### config.mk
export PLATFORM = asap7
export DESIGN_NAME = epoch_alarm
export DESIGN_NICKNAME = d
export VERILOG_FILES = /design/src/rtl/epoch_alarm.sv
export SDC_FILE = /design/constraint.sdc
export NUM_CORES = 1
export LEC_CHECK = 0
export ABC_AREA = 1
export BUFFER_PORTS_ARGS = -buffer_cell BUFx2_ASAP7_75t_R
export CAP_MARGIN = 20
export CORE_MARGIN = 2
export CORE_UTILIZATION = 35
export CORNER = TC
export CTS_BUF_LIST = BUFx4_ASAP7_75t_R
export DETAILED_ROUTE_END_ITERATION = 8
export SLEW_MARGIN = 20
export SYNTH_ARGS = -nofsm -noshare
export SYNTH_HDL_FRONTEND = slang
export SYNTH_SLANG_ARGS = --single-unit
### constraint.sdc
# times in ps, capacitances in fF
create_clock -name clk -period 610 [get_ports clk]
set_input_delay 122 -clock clk [delete_from_list [all_inputs] [get_ports clk]]
set_output_delay 122 -clock clk [all_outputs]
set_load 0.5 [all_outputs]
### src/rtl/epoch_alarm.sv
// Epoch alarm: fires when the running epoch reaches a programmable alarm time,
// optionally re-arming by a repeat period; sticky irq/missed plus a fixed-width pulse.
module epoch_alarm #(
  parameter int WIDTH        = 64,
  parameter int PERIOD_WIDTH = 32,
  parameter int PULSE_CYCLES = 16
) (
  input  logic                    clk,
  input  logic                    rst,
  input  logic [WIDTH-1:0]        i_time,
  input  logic [WIDTH-1:0]        i_alarm,
  input  logic                    alarm_le,
  input  logic [PERIOD_WIDTH-1:0] i_period,
  input  logic                    period_le,
  input  logic                    arm,
  input  logic                    disarm,
  input  logic                    irq_ack,
  output logic                    irq,
  output logic                    irq_pulse,
  output logic                    missed,
  output logic [1:0]              state
);

  localparam int CW = $clog2(PULSE_CYCLES + 1);

  typedef enum logic [1:0] {
    IDLE  = 2'b00,
    ARMED = 2'b01,
    FIRED = 2'b10
  } state_e;

  state_e                  state_q, state_d;
  logic [WIDTH-1:0]        alarm_q, alarm_d;
  logic [PERIOD_WIDTH-1:0] period_q, period_d;
  logic                    irq_q, irq_d;
  logic                    missed_q, missed_d;
  logic [CW-1:0]           cnt_q, cnt_d;
  logic                    fire;

  always_comb begin
    state_d  = state_q;
    alarm_d  = alarm_q;
    period_d = period_le ? i_period : period_q;
    fire     = 1'b0;
    if (alarm_le) alarm_d = i_alarm;

    // Compare uses the pre-load alarm; a same-edge load only affects later cycles.
    case (state_q)
      IDLE:  if (arm) state_d = ARMED;
      ARMED: begin
        if (disarm) state_d = IDLE;
        else if (i_time >= alarm_q) begin
          state_d = FIRED;
          fire    = 1'b1;
        end
      end
      FIRED: begin
        if (disarm || period_q == '0) state_d = IDLE;
        else begin
          state_d = ARMED;
          if (!alarm_le) alarm_d = alarm_q + WIDTH'(period_q);
        end
      end
      default: state_d = IDLE;
    endcase

    if (fire)         irq_d = 1'b1;
    else if (irq_ack) irq_d = 1'b0;
    else              irq_d = irq_q;

    if (fire && irq_q && !irq_ack) missed_d = 1'b1;
    else if (irq_ack)              missed_d = 1'b0;
    else                           missed_d = missed_q;

    // Refire during a pulse restarts it, so back-to-back pulses merge.
    if (fire)            cnt_d = CW'(PULSE_CYCLES);
    else if (cnt_q != 0) cnt_d = cnt_q - 1'b1;
    else                 cnt_d = cnt_q;
  end

  always_ff @(posedge clk or negedge rst) begin
    if (!rst) begin
      state_q  <= IDLE;
      alarm_q  <= '0;
      period_q <= '0;
      irq_q    <= 1'b0;
      missed_q <= 1'b0;
      cnt_q    <= '0;
    end else begin
      state_q  <= state_d;
      alarm_q  <= alarm_d;
      period_q <= period_d;
      irq_q    <= irq_d;
      missed_q <= missed_d;
      cnt_q    <= cnt_d;
    end
  end

  assign irq       = irq_q;
  assign missed    = missed_q;
  assign irq_pulse = (cnt_q != '0);
  assign state     = state_q;

endmodule

* Yosys cells after proc, flatten, opt, wreduce, memory -nomap -nowiden *
Cells that the tools add are included.

word-level totals
  input port bits = 167
  latch bits = 0
  output and inout bits = 5
  memory bits (read-only) = 0
  logic and storage cells = 41
  memories kept = 0
  register bits after elaboration = 105
  memory bits (writable) = 0

operators by class
  divide/modulo/power cells = 0
  reductions and logical operators = 11
  multiply operators = 0
  muxes and demuxes = 17
  shift operators = 0
  eq/ne operators = 4
  bitwise logic cells = 0
  add/subtract/negate cells = 2
  magnitude comparators = 1

operator list
  kind                                                                   count
  64-bit 2-to-1 mux                                                      4
  64-bit by 32-bit adder with 64-bit output                              1
  64-bit >= comparator                                                   1
  32-bit logical NOT                                                     1
  5-bit 2-to-1 mux                                                       2
  1-bit 2-to-1 mux                                                       7
  2-bit 2-to-1 mux                                                       3
  2-bit case mux with 3 select lines                                     1
  2-bit nonzero test                                                     3
  5-bit nonzero test                                                     1
  5-bit by 1-bit subtractor with 5-bit output, second input constant     1
  3-bit != test, second input constant                                   1
  2-bit by 1-bit equality test with 1-bit output, second input constant  1
  2-bit equality test, second input constant                             1
  1-bit logical AND                                                      2
  2-bit logical NOT                                                      1
  2-bit != test, second input constant                                   1
  2-bit AND reduction                                                    1
  1-bit logical NOT                                                      1
  1-bit logical OR                                                       1

* Logic depth before layout (Yosys ltp) *
Gate-level depths: netlist of run 1.

  depth after elaboration = 7
  gate-level depth with buffers = 14
  mapped depth without buffers = 13

* Worst setup path after synthesis of run 1 *
Ideal clock, no wire load.

  path kind = register to register
  start point = register period_q[0]
  end point = register alarm_q[48]
  library setup time = 23.0 ps
  data required time = 587.0 ps
  data arrival time = 338.9 ps
  clock period less this slack = 361.9 ps
  cell stages (with the launch flop) = 14
  path buffers = 0
  slack = 248.1 ps
  cell sequence = DFFASRHQNx1 > NOR2x1 > FAx1 > INVx1 > NAND2x1 > AOI21x1 > NAND3x1 > NAND2x1 > NAND2x1 > NAND2x1 > NAND2x1 > NAND2x1 > AND2x2 > OAI21x1

between the ends
  longest elaborated chain between the ends = 4
  elaborated cells on any way between the ends = 6
  classes of those cells = add/sub (1); mux (3); reduce/logical (2)

ends and longest elaborated chain
  element                                                                                 RTL line  text
  from (decl)                                                                             34        logic [PERIOD_WIDTH-1:0] period_q, period_d;
  from (signal assigned)                                                                  92        period_q <= period_d;
  64-bit by 32-bit adder with 64-bit output / 32-bit logical NOT (equally long branches)  61, 58
  64-bit 2-to-1 mux / 1-bit logical OR (equally long branches)                            61, 58
  64-bit 2-to-1 mux *                                                                     58        if (disarm || period_q == '0) state_d = IDLE;
  64-bit 2-to-1 mux *                                                                     48        case (state_q)
  net alarm_d[48]                                                                         33        logic [WIDTH-1:0] alarm_q, alarm_d;
  to (signal assigned)                                                                    91        alarm_q <= alarm_d;
  to (decl)                                                                               33

Mark *: on every way through the listed nets, which the timed path passes. The rest lies on a longest branch.
A chain may end at the register's enable or synchronous reset.

* Worst setup path in the final report of run 1 *
  start point = register period_q[2]
  end point = register alarm_q[40]

Same word-level chain as after synthesis.

==> results.sh, run 1 <==
export IMPL_period_needed_ps=529
export IMPL_maxCapViolations=0
export IMPL_start_util=0.357
export IMPL_synth_cells=1748
export IMPL_worstHoldPathType="in2async"
export IMPL_cts_root_buf="BUFx4"
export IMPL_drive_gt1_frac=0.270
export IMPL_die_w_um=27.6
export IMPL_crit_chain="AND4x1 -> AND4x1 -> AOI21x1 -> NAND2x2 -> NOR2x2 -> INVx3 -> NAND2x1 -> OAI21x1"
export IMPL_worstPathMaxFanout=24
export IMPL_drc=0
export IMPL_worstSetupStartpointType="flip-flop"
export IMPL_grt_pass1_vias=13800
export IMPL_routedWlPerCell_um=2.58
export IMPL_ys_warn_count=1
export IMPL_route_m3_wl_um=2470
export IMPL_instances_no_fill=2130
export IMPL_ctsHoldBuffers=0
export IMPL_crit_type="reg2reg"
export IMPL_max_freq_mhz=1890
export IMPL_cts_resized_gates=0
export IMPL_netlist_area_um2=195
export IMPL_drt_m2_wl_um=2170
export IMPL_report_power_total_uw=1070
export IMPL_fin_tns_setup_ps=0
export IMPL_tightest_slew_ps=242
export IMPL_yosysSeqAreaShare=0.205
export IMPL_finalNetCount=2122
export IMPL_numCtsBuffers=9
export IMPL_htreeDepth=3
export IMPL_m4_length_um=572
export IMPL_ios=172
export IMPL_synthToLayoutAreaGrowth_pct=8.65
export IMPL_ant_nets=0
export IMPL_powerDensity_nw_per_um2=5070
export IMPL_grt_overflow=0
export IMPL_synth_top_cell_by_area="DFFASRHQNx1"
export IMPL_setup_viol=0
export IMPL_worstReg2RegStart="period_q[2]$_DFFE_PN0P_"
export IMPL_rows=86
export IMPL_tritoncts="built"
export IMPL_slew_headroom=0.242
export IMPL_final_hold_viol_count=0
export IMPL_first_pass_iters=4
export IMPL_die_area_um2=761
export IMPL_grt_usage=0.0858
export IMPL_cts_setup_buffers=0
export IMPL_endpoint_kind="flip-flop"
export IMPL_synth_avg_cell_area_um2=0.111
export IMPL_post_dp_cell_area_um2=210
export IMPL_final_period_utilization=0.868
export IMPL_coreArea_um2=545
export IMPL_synth_distinct_cells=39
export IMPL_crit_top_cell="AND4x1"
export IMPL_rrSetupSlack_ps=81
export IMPL_finalClockSkew_ps=6.74
export IMPL_grt_pass1_wl_um=8070
export IMPL_drtIter0Drc=218
export IMPL_arrival_ps=583
export IMPL_rsz0062_at_grt="false"
export IMPL_gp_congestion=0.609
export IMPL_critical_path_slowest_cell="DFFASRHQNx1"
export IMPL_synthTopCellsByArea="DFFASRHQNx1, NOR2x1, AOI21x1, OAI21x1, NAND2x1"
export IMPL_hpwl_um=4640
export IMPL_slew_violations=0
export IMPL_path_clk_slew_ps=29
export IMPL_synth_seq_cells=105
export IMPL_design_area_um2=211
export IMPL_vias_per_cell=7.27
export IMPL_dp_cells=2115
export IMPL_antenna_cells=0
export IMPL_clkLatencyLatePin_ps=75
export IMPL_ir_drop_uv=1320
export IMPL_synth_top_area_frac=0.205
export IMPL_final_util=0.388
export IMPL_cts_max_path_buffers=2
export IMPL_grt_start_max_net_pins=60
export IMPL_clkSinkCount=105
export IMPL_cp_required_ps=664
export IMPL_dieHeight_um=27.6
export IMPL_crit_path_start="period_q[2]$_DFFE_PN0P_"
export IMPL_routed_wl_um=5500
export IMPL_vias=15500
export IMPL_numPortBuffers=171
export IMPL_p_leak_uw=0.145
export IMPL_slowest_delay_ps=101
export IMPL_status="completed"
==> metrics by stage <==
step / hold WS, ps / setup WS, ps
after floorplan: 60.3 / 248
after global placement: 61.7 / 84.7
after detailed placement: 63.1 / 81.4
after CTS: 56.2 / 82.1
after global routing: 52.6 / 57.7
final: 56.8 / 80.5
==> logic make-up (layout without fill, tap and decap cells) <==
group | count (synthesis) | after routing | share of synthesized area
compound gates | 494 | 494 | 0.289
other cells | 1 | 105 | 0.000225
buf+inv | 370 | 476 | 0.103
simple gates | 684 | 684 | 0.328
xor+xnor | 81 | 81 | 0.0668
flops | 105 | 105 | 0.205
fa+ha+maj | 13 | 13 | 0.00914
==> state kept, by name, summed over array words and instances (netlist names) <==
name and count:
cnt_q 5, irq 1, period_q 32, alarm_q 64
missed 1, state 2
==> cell type report <==
| cell class | count | area [µm²] |
|---|---|---|
| Multi-Input combinational cell | 1272 | 135 |
| Clock inverter | 4 | 0.277 |
| Clock buffer | 11 | 1.12 |
| Fill cell | 2858 | 334 |
| Inverter | 281 | 12.5 |
| Timing Repair Buffer | 180 | 13.4 |
| Tap cell | 172 | 5.02 |
| Sequential cell | 105 | 39.8 |
| Tie cell | 105 | 4.59 |
==> cells in the mapped netlist (all sizes together) <==
cell and count:
INV 281, NOR2 223, NAND2 174, AOI21 151, OAI21 146, AND2 122
DFFASRHQN 105, BUF 89, AO21 86, OA21 51, AND3 49, XOR2 43
XNOR2 38, OR3 35, OR2 19, OR4 18, AOI22 16, AOI211 15
NAND3 15, NOR3 14, AND4 12, MAJ 12, OA211 10, AO22 8
AO221 4, OA22 4, AND5 3, OAI22 3, FA 1, TIEHI 1
==> metal layers <==
metal	track usage	up-vias	part of all wire
M1	-	5932	-
M2	0.198	8532	0.39
M3	0.161	877	0.45
M4	0.0289	136	0.10
M5	0.0320	6	0.053
M6	0	0	0
M7	0	-	0
==> final timing paths <==
check,end,depth (start not counted)
worst max-delay path,alarm_q[40]$_DFF_PN0_,8
worst min-delay path,missed$_DFFE_PN0P_,1
worst max register to register,alarm_q[40]$_DFF_PN0_,8
worst min register to register,cnt_q[4]$_DFFE_PN0P_,1
max in group asynchronous,alarm_q[21]$_DFF_PN0_,2
min in group clk,period_q[26]$_DFFE_PN0P_,2
==> critical path, delay by kind of cell (launching register included) <==
kind / cells / cell delay (ps)
AOI/OAI and AO/OA: 2 / 36
DFF: 1 / 101
buffers and inverters: 1 / 85
and+or+nand+nor: 5 / 251
==> where the power goes <==
part / internal (µW) / total [µW] / leakage (µW) / switching, µW
combinational: 273 / 663 / 0.126 / 390
sequential: 218 / 303 / 0.0182 / 84.7
clock: 34.8 / 106 / 0.00159 / 71.6
==> cells in the final DEF, fill, tap and decap left out, drive strengths merged, types with 10 or more instances in the layout <==
cell type  count
NOR2         223
DFFASRHQN    105
XOR2          43
OAI21        146
AOI21        151
AO21          86
BUF          191
INV          285
NOR3          14
OA211         10
AND2         122
NAND3         15
AOI211        15
OR2           19
MAJ           12
TIEHI        105
XNOR2         38
NAND2        174
AND4          12
OR4           18
OR3           35
AOI22         16
AND3          49
OA21          51
Power figures use the tool's default switching activity.
==> inputs of run 2 (changes only) <==
Settings changed: SLEW_MARGIN 20 to unset.
Clock period 610 ps to 470 ps, I/O delays scaled along.
==> run 2 against run 1 <==
Final area is 0.35% higher. Flip-flop and latch count stayed put. Register-to-register slack worse by 6 ps. Routed wire length is 0.40% lower. Combinational power is 30% higher. Sequential power is 28% higher. Critical path type unchanged. Via count is 0.48% higher.
==> results.sh, run 2 (same netlist as run 1, synthesis figures left out) <==
export IMPL_tritoncts="built"
export IMPL_rows=86
export IMPL_final_common_cell="INVx1"
export IMPL_fillerInstances=2857
export IMPL_grt_pass1_vias=14000
export IMPL_routed_wl_um=5480
export IMPL_drive_gt1_frac=0.273
export IMPL_path_clk_slew_ps=28
export IMPL_gp_congestion=0.613
export IMPL_first_pass_iters=6
export IMPL_grt_start_max_net_pins=64
export IMPL_crit_chain="NOR2x1 -> FAx1 -> INVx1 -> NAND2x1 -> AOI21x1 -> NAND3x1 -> NAND2x1 -> NAND2x1 -> NAND2x1 -> NAND2x1 -> NAND2x1 -> AND2x2 -> OAI21x1"
export IMPL_maxCapViolations=0
export IMPL_critical_path_slowest_cell="DFFASRHQNx1"
export IMPL_die_area_um2=761
export IMPL_worstPathMaxFanout=4
export IMPL_start_util=0.357
export IMPL_final_hold_viol_count=0
export IMPL_endpoint_kind="flip-flop"
export IMPL_slew_violations=0
export IMPL_ant_nets=0
export IMPL_pre_cts_ws_ps=79.0
export IMPL_cts_setup_buffers=0
export IMPL_cp_required_ps=527
export IMPL_synthToLayoutAreaGrowth_pct=9.03
export IMPL_vias_per_cell=7.28
export IMPL_m4_length_um=555
export IMPL_reg_largest_list="alarm_q (64), period_q (32), cnt_q (5)"
export IMPL_numPortBuffers=171
export IMPL_grt_usage=0.0857
export IMPL_r2r_end="alarm_q[48]$_DFF_PN0_"
export IMPL_finalClockSkew_ps=6.26
export IMPL_rrSetupSlack_ps=75
export IMPL_drtIter0Drc=228
export IMPL_grt_overflow=0
export IMPL_crit_type="reg2reg"
export IMPL_vias=15600
export IMPL_coreArea_um2=545
export IMPL_crit_top_cell="NAND2x1"
export IMPL_route_m3_wl_um=2500
export IMPL_largest_reg_flops=64
export IMPL_drc=0
export IMPL_clkSinkCount=105
export IMPL_cts_resized_gates=0
export IMPL_period_needed_ps=395
export IMPL_fin_ws_ps=74.6
export IMPL_max_freq_mhz=2530
export IMPL_cts_max_path_buffers=2
export IMPL_status="completed"
export IMPL_largest_register="alarm_q"
export IMPL_rsz0062_at_grt="false"
export IMPL_ctsHoldBuffers=0
export IMPL_setup_viol=0
export IMPL_dieHeight_um=27.6
export IMPL_final_period_utilization=0.841
export IMPL_routedWlPerCell_um=2.56
export IMPL_die_w_um=27.6
export IMPL_slowest_delay_ps=79
export IMPL_worstSetupStartpointType="flip-flop"
export IMPL_htreeDepth=3
export IMPL_ir_drop_uv=1670
export IMPL_hpwl_um=4620
export IMPL_layout_common_cells="INVx1, NOR2x1, BUFx2"
export IMPL_worstReg2RegStart="period_q[0]$_DFFE_PN0P_"
export IMPL_p_leak_uw=0.147
export IMPL_clkLatencyLatePin_ps=75
export IMPL_cts_root_buf="BUFx4"
export IMPL_drt_m2_wl_um=2170
export IMPL_slew_headroom=0.455
export IMPL_ios=172
export IMPL_fin_tns_setup_ps=0
export IMPL_arrival_ps=452
export IMPL_powerDensity_nw_per_um2=6540
export IMPL_tightest_slew_ps=174
export IMPL_instances_no_fill=2138
export IMPL_ff2ff_path_depth=13
export IMPL_finalNetCount=2130
export IMPL_numCtsBuffers=9
export IMPL_dp_cells=2123
export IMPL_grt_pass1_wl_um=8090
export IMPL_antenna_cells=0
export IMPL_worstHoldPathType="in2async"
==> run 2: layout make-up <==
| cell class | count | area [µm²] | share of cell area |
|---|---|---|---|
| timing repair buffer | 188 | 14.2 | 0.0667 |
| tie | 105 | 4.59 | 0.0216 |
| sequential | 105 | 39.8 | 0.188 |
| clock buffer | 11 | 1.12 | 0.00529 |
| inverter | 281 | 12.5 | 0.0589 |
| clock inverter | 4 | 0.262 | 0.00124 |
| multi-input combinational | 1272 | 135 | 0.635 |
| tap | 172 | 5.02 | 0.0236 |
==> run 2: routing by layer <==
metal / track usage / share of wire
M2: 0.198 / 0.40
M3: 0.164 / 0.46
M4: 0.0274 / 0.10
M5: 0.0297 / 0.047
M6: 0 / 0
M7: 0 / 0
==> run 2: power by group <==
part	switching, µW	leakage, µW	internal (µW)
clock network	92.6	0.00157	45.1
registers	105	0.0182	283
logic	505	0.127	356
total	703	0.147	684
==> run 2: critical path: cells and delay by family (launching register included) <==
family / cells / cell delay (ps)
AOI/OAI and AO/OA: 2 / 28
adders and majority gates: 1 / 29
buffers and inverters: 1 / 26
DFF: 1 / 79
and+or+nand+nor: 9 / 214
==> run 2: how the worst max path moves through the flow <==
stage	from	end	slack (ps)	depth (start not counted)
global placement	period_q[0]$_DFFE_PN0P_	alarm_q[48]$_DFF_PN0_	78	13
finish	period_q[0]$_DFFE_PN0P_	alarm_q[48]$_DFF_PN0_	75	13
CTS	period_q[0]$_DFFE_PN0P_	alarm_q[48]$_DFF_PN0_	76	13
detailed placement	period_q[0]$_DFFE_PN0P_	alarm_q[48]$_DFF_PN0_	79	13
floorplan	period_q[0]$_DFFE_PN0P_	alarm_q[48]$_DFF_PN0_	108	13
global route	period_q[0]$_DFFE_PN0P_	alarm_q[48]$_DFF_PN0_	56	13
==> run 2: per-stage QoR <==
step                      area [µm²]  total power (µW)  hold WS (ps)  utilization
after floorplan                  199              1140          60.3            -
after global placement           211              1250          62.0        0.386
after detailed placement         211              1250          62.2        0.386
after CTS                        212              1390          28.6        0.389
after global routing             212              1450          25.1        0.389
final                            212              1390          29.6        0.389
==> inputs of run 3 (changes only) <==
Settings changed: ABC_AREA 1 to 0.
Clock period 470 ps to 400 ps, I/O delays scaled along.
==> run 3 against run 2 <==
The flow now finishes with violations (setup timing). Non-clock buffer count is 130 higher. Worst setup slack worse by 82 ps. Clock skew is 0.15 ps lower. Sequential share of layout area is 3.7 points higher. Flip-flop and latch count stayed put. First-iteration DRC count is 25% higher. Largest cell class unchanged.
==> results.sh, run 3 <==
export IMPL_synth_top_area_frac=0.271
export IMPL_clkLatencyLatePin_ps=73
export IMPL_htreeDepth=3
export IMPL_clkSinkCount=105
export IMPL_critical_path_slowest_cell="DFFASRHQNx1"
export IMPL_worstReg2RegStart="period_q[0]$_DFFE_PN0P_"
export IMPL_ir_drop_uv=2320
export IMPL_crit_top_cell="AO211x2"
export IMPL_status="finished with violations"
export IMPL_p_leak_uw=0.131
export IMPL_finalClockSkew_ps=6.11
export IMPL_synthArstFlopShare=1.00
export IMPL_hpwl_um=3530
export IMPL_arrival_ps=476
export IMPL_endpoint_kind="flip-flop"
export IMPL_fin_ws_ps=-7.73
export IMPL_yosysSeqAreaShare=0.271
export IMPL_finalNetCount=1638
export IMPL_yosysMostFrequentCell="DFFASRHQNx1"
export IMPL_ys_warn_count=1
export IMPL_coreArea_um2=413
export IMPL_dieHeight_um=24.5
export IMPL_synthTopCellsByArea="DFFASRHQNx1, XOR2x2, AO21x1, XNOR2x2, AND2x2"
export IMPL_crit_type="reg2reg"
export IMPL_grt_overflow=0
export IMPL_dp_cells=1592
export IMPL_ant_nets=0
export IMPL_tritoncts="built"
export IMPL_crit_family="compound AO/OA/AOI/OAI gates"
export IMPL_rrSetupSlack_ps=-8
export IMPL_synth_top_flop_cell="DFFASRHQNx1"
export IMPL_instances_no_fill=1624
export IMPL_grt_pass1_wl_um=6270
export IMPL_cp_required_ps=469
export IMPL_synth_distinct_cells=49
export IMPL_ios=172
export IMPL_whs_ps=8.85
export IMPL_crit_buf_inv=0
export IMPL_synthToLayoutAreaGrowth_pct=20.5
export IMPL_numPortBuffers=171
export IMPL_synth_top_cell_by_area="DFFASRHQNx1"
export IMPL_die_area_um2=600
export IMPL_fin_tns_setup_ps=-48.5
export IMPL_first_pass_iters=6
export IMPL_cts_max_path_buffers=2
export IMPL_antenna_cells=0
export IMPL_worstPathMaxFanout=4
export IMPL_synth_avg_cell_area_um2=0.132
export IMPL_r2r_end="alarm_q[62]$_DFF_PN0_"
export IMPL_vias_per_cell=7.39
export IMPL_final_period_utilization=1.02
export IMPL_powerDensity_nw_per_um2=6070
export IMPL_synth_seq_cells=105
export IMPL_rsz0062_at_grt="true"
export IMPL_vias=12000
export IMPL_reg_largest_list="alarm_q (64), period_q (32), cnt_q (5)"
export IMPL_final_common_cell="BUFx2"
export IMPL_drtIter0Drc=286
export IMPL_max_freq_mhz=2450
export IMPL_grt_start_max_net_pins=68
export IMPL_routed_wl_um=4290
export IMPL_slew_headroom=0.466
export IMPL_routedWlPerCell_um=2.64
export IMPL_start_util=0.355
export IMPL_crit_chain="NOR2x1 -> FAx1 -> AOI22x1 -> AO211x2 -> AND4x1 -> AO211x2 -> AO211x2 -> AO21x2 -> AND5x2 -> XNOR2x2 -> OA21x2"
export IMPL_final_hold_viol_count=0
export IMPL_period_needed_ps=408
export IMPL_largest_reg_flops=64
export IMPL_maxCapViolations=0
export IMPL_drc=0
export IMPL_grt_usage=0.0845
export IMPL_slew_violations=0
export IMPL_worstHoldPathType="in2async"
export IMPL_fillerInstances=2232
export IMPL_rows=75
export IMPL_ff2ff_path_depth=11
export IMPL_drive_gt1_frac=0.489
export IMPL_largest_register="alarm_q"
export IMPL_netlist_area_um2=147
export IMPL_die_w_um=24.5
export IMPL_tightest_slew_ps=171
export IMPL_cts_root_buf="BUFx4"
export IMPL_setup_viol=14
export IMPL_numCtsBuffers=9
export IMPL_synth_cells=1110
export IMPL_slowest_delay_ps=69
export IMPL_grt_pass1_vias=10800
export IMPL_path_clk_slew_ps=32
export IMPL_layout_common_cells="BUFx2, BUFx3, DFFASRHQNx1, TIEHIx1, AO21x1"
export IMPL_worstSetupStartpointType="flip-flop"
export IMPL_gp_congestion=0.608
export IMPL_violations="setup timing"
export IMPL_netlist_top_cells_count="DFFASRHQNx1, AO21x1, AND2x2"
-- run 3: layer usage --
metal,GRT usage,wire [µm]
M2,0.198,1700
M6,0,0
M5,0.0240,186
M4,0.0259,419
M7,0,0
M3,0.165,1980
-- run 3: worst max path at each step --
stage                                 start                     to  slack [ps]  depth (start not counted)
floorplan           period_q[0]$_DFFE_PN0P_  alarm_q[56]$_DFF_PN0_         -12                         11
global placement                  i_time[1]   cnt_q[0]$_DFFE_PN0P_         -14                         11
detailed placement               i_time[43]   cnt_q[1]$_DFFE_PN0P_         -19                         11
CTS                 period_q[0]$_DFFE_PN0P_  alarm_q[62]$_DFF_PN0_         -10                         11
global route        period_q[1]$_DFFE_PN0P_  alarm_q[62]$_DFF_PN0_         -16                         11
finish              period_q[0]$_DFFE_PN0P_  alarm_q[62]$_DFF_PN0_          -8                         11
-- run 3: cells by family (layout without fill, tap and decap cells) --
family / Yosys count / count (layout) / synth area share
compound gates: 305 / 305 / 0.247
xor+xnor: 118 / 118 / 0.129
fa+ha+maj: 41 / 41 / 0.0371
buf+inv: 150 / 410 / 0.0671
flops: 105 / 105 / 0.271
other cells: 1 / 105 / 0.000298
simple gates: 390 / 390 / 0.249
-- run 3: power breakdown --
group          leakage (µW)  switching, µW  total (µW)  internal, µW
Combinational         0.111            267         581           314
Clock               0.00153            112         159          47.0
Sequential           0.0182           45.7         336           290
-- run 3: repair_timing --
item,4_1_cts,5_1_grt
setup buffers,4,14
gates cloned,0,0
endpoints found under the setup margin,21,37
resized for setup,4,5
hold buffers,0,0
pin swaps,16,33
-- run 3: layout make-up --
type / instances / area, µm² / area share
multi-input combinational: 854 / 97.5 / 0.551
sequential: 105 / 39.8 / 0.225
timing repair buffer: 318 / 26.0 / 0.147
tie: 105 / 4.59 / 0.0259
tap: 150 / 4.37 / 0.0247
inverter: 77 / 3.40 / 0.0192
clock buffer: 9 / 0.919 / 0.00519
clock inverter: 6 / 0.437 / 0.00247
-- run 3: metrics by stage --
| step | power, µW | worst slack [ps] | utilization | instance area, µm² |
|---|---|---|---|---|
| 2_1_floorplan | 779 | -11.8 | - | 152 |
| 3_3_place_gp | 908 | -14.4 | 0.421 | 174 |
| 3_5_place_dp | 910 | -19.2 | 0.421 | 174 |
| 4_1_cts | 1070 | -9.67 | 0.425 | 176 |
| 5_1_grt | 1120 | -15.6 | 0.428 | 177 |
| 6_report | 1080 | -7.73 | 0.428 | 177 |
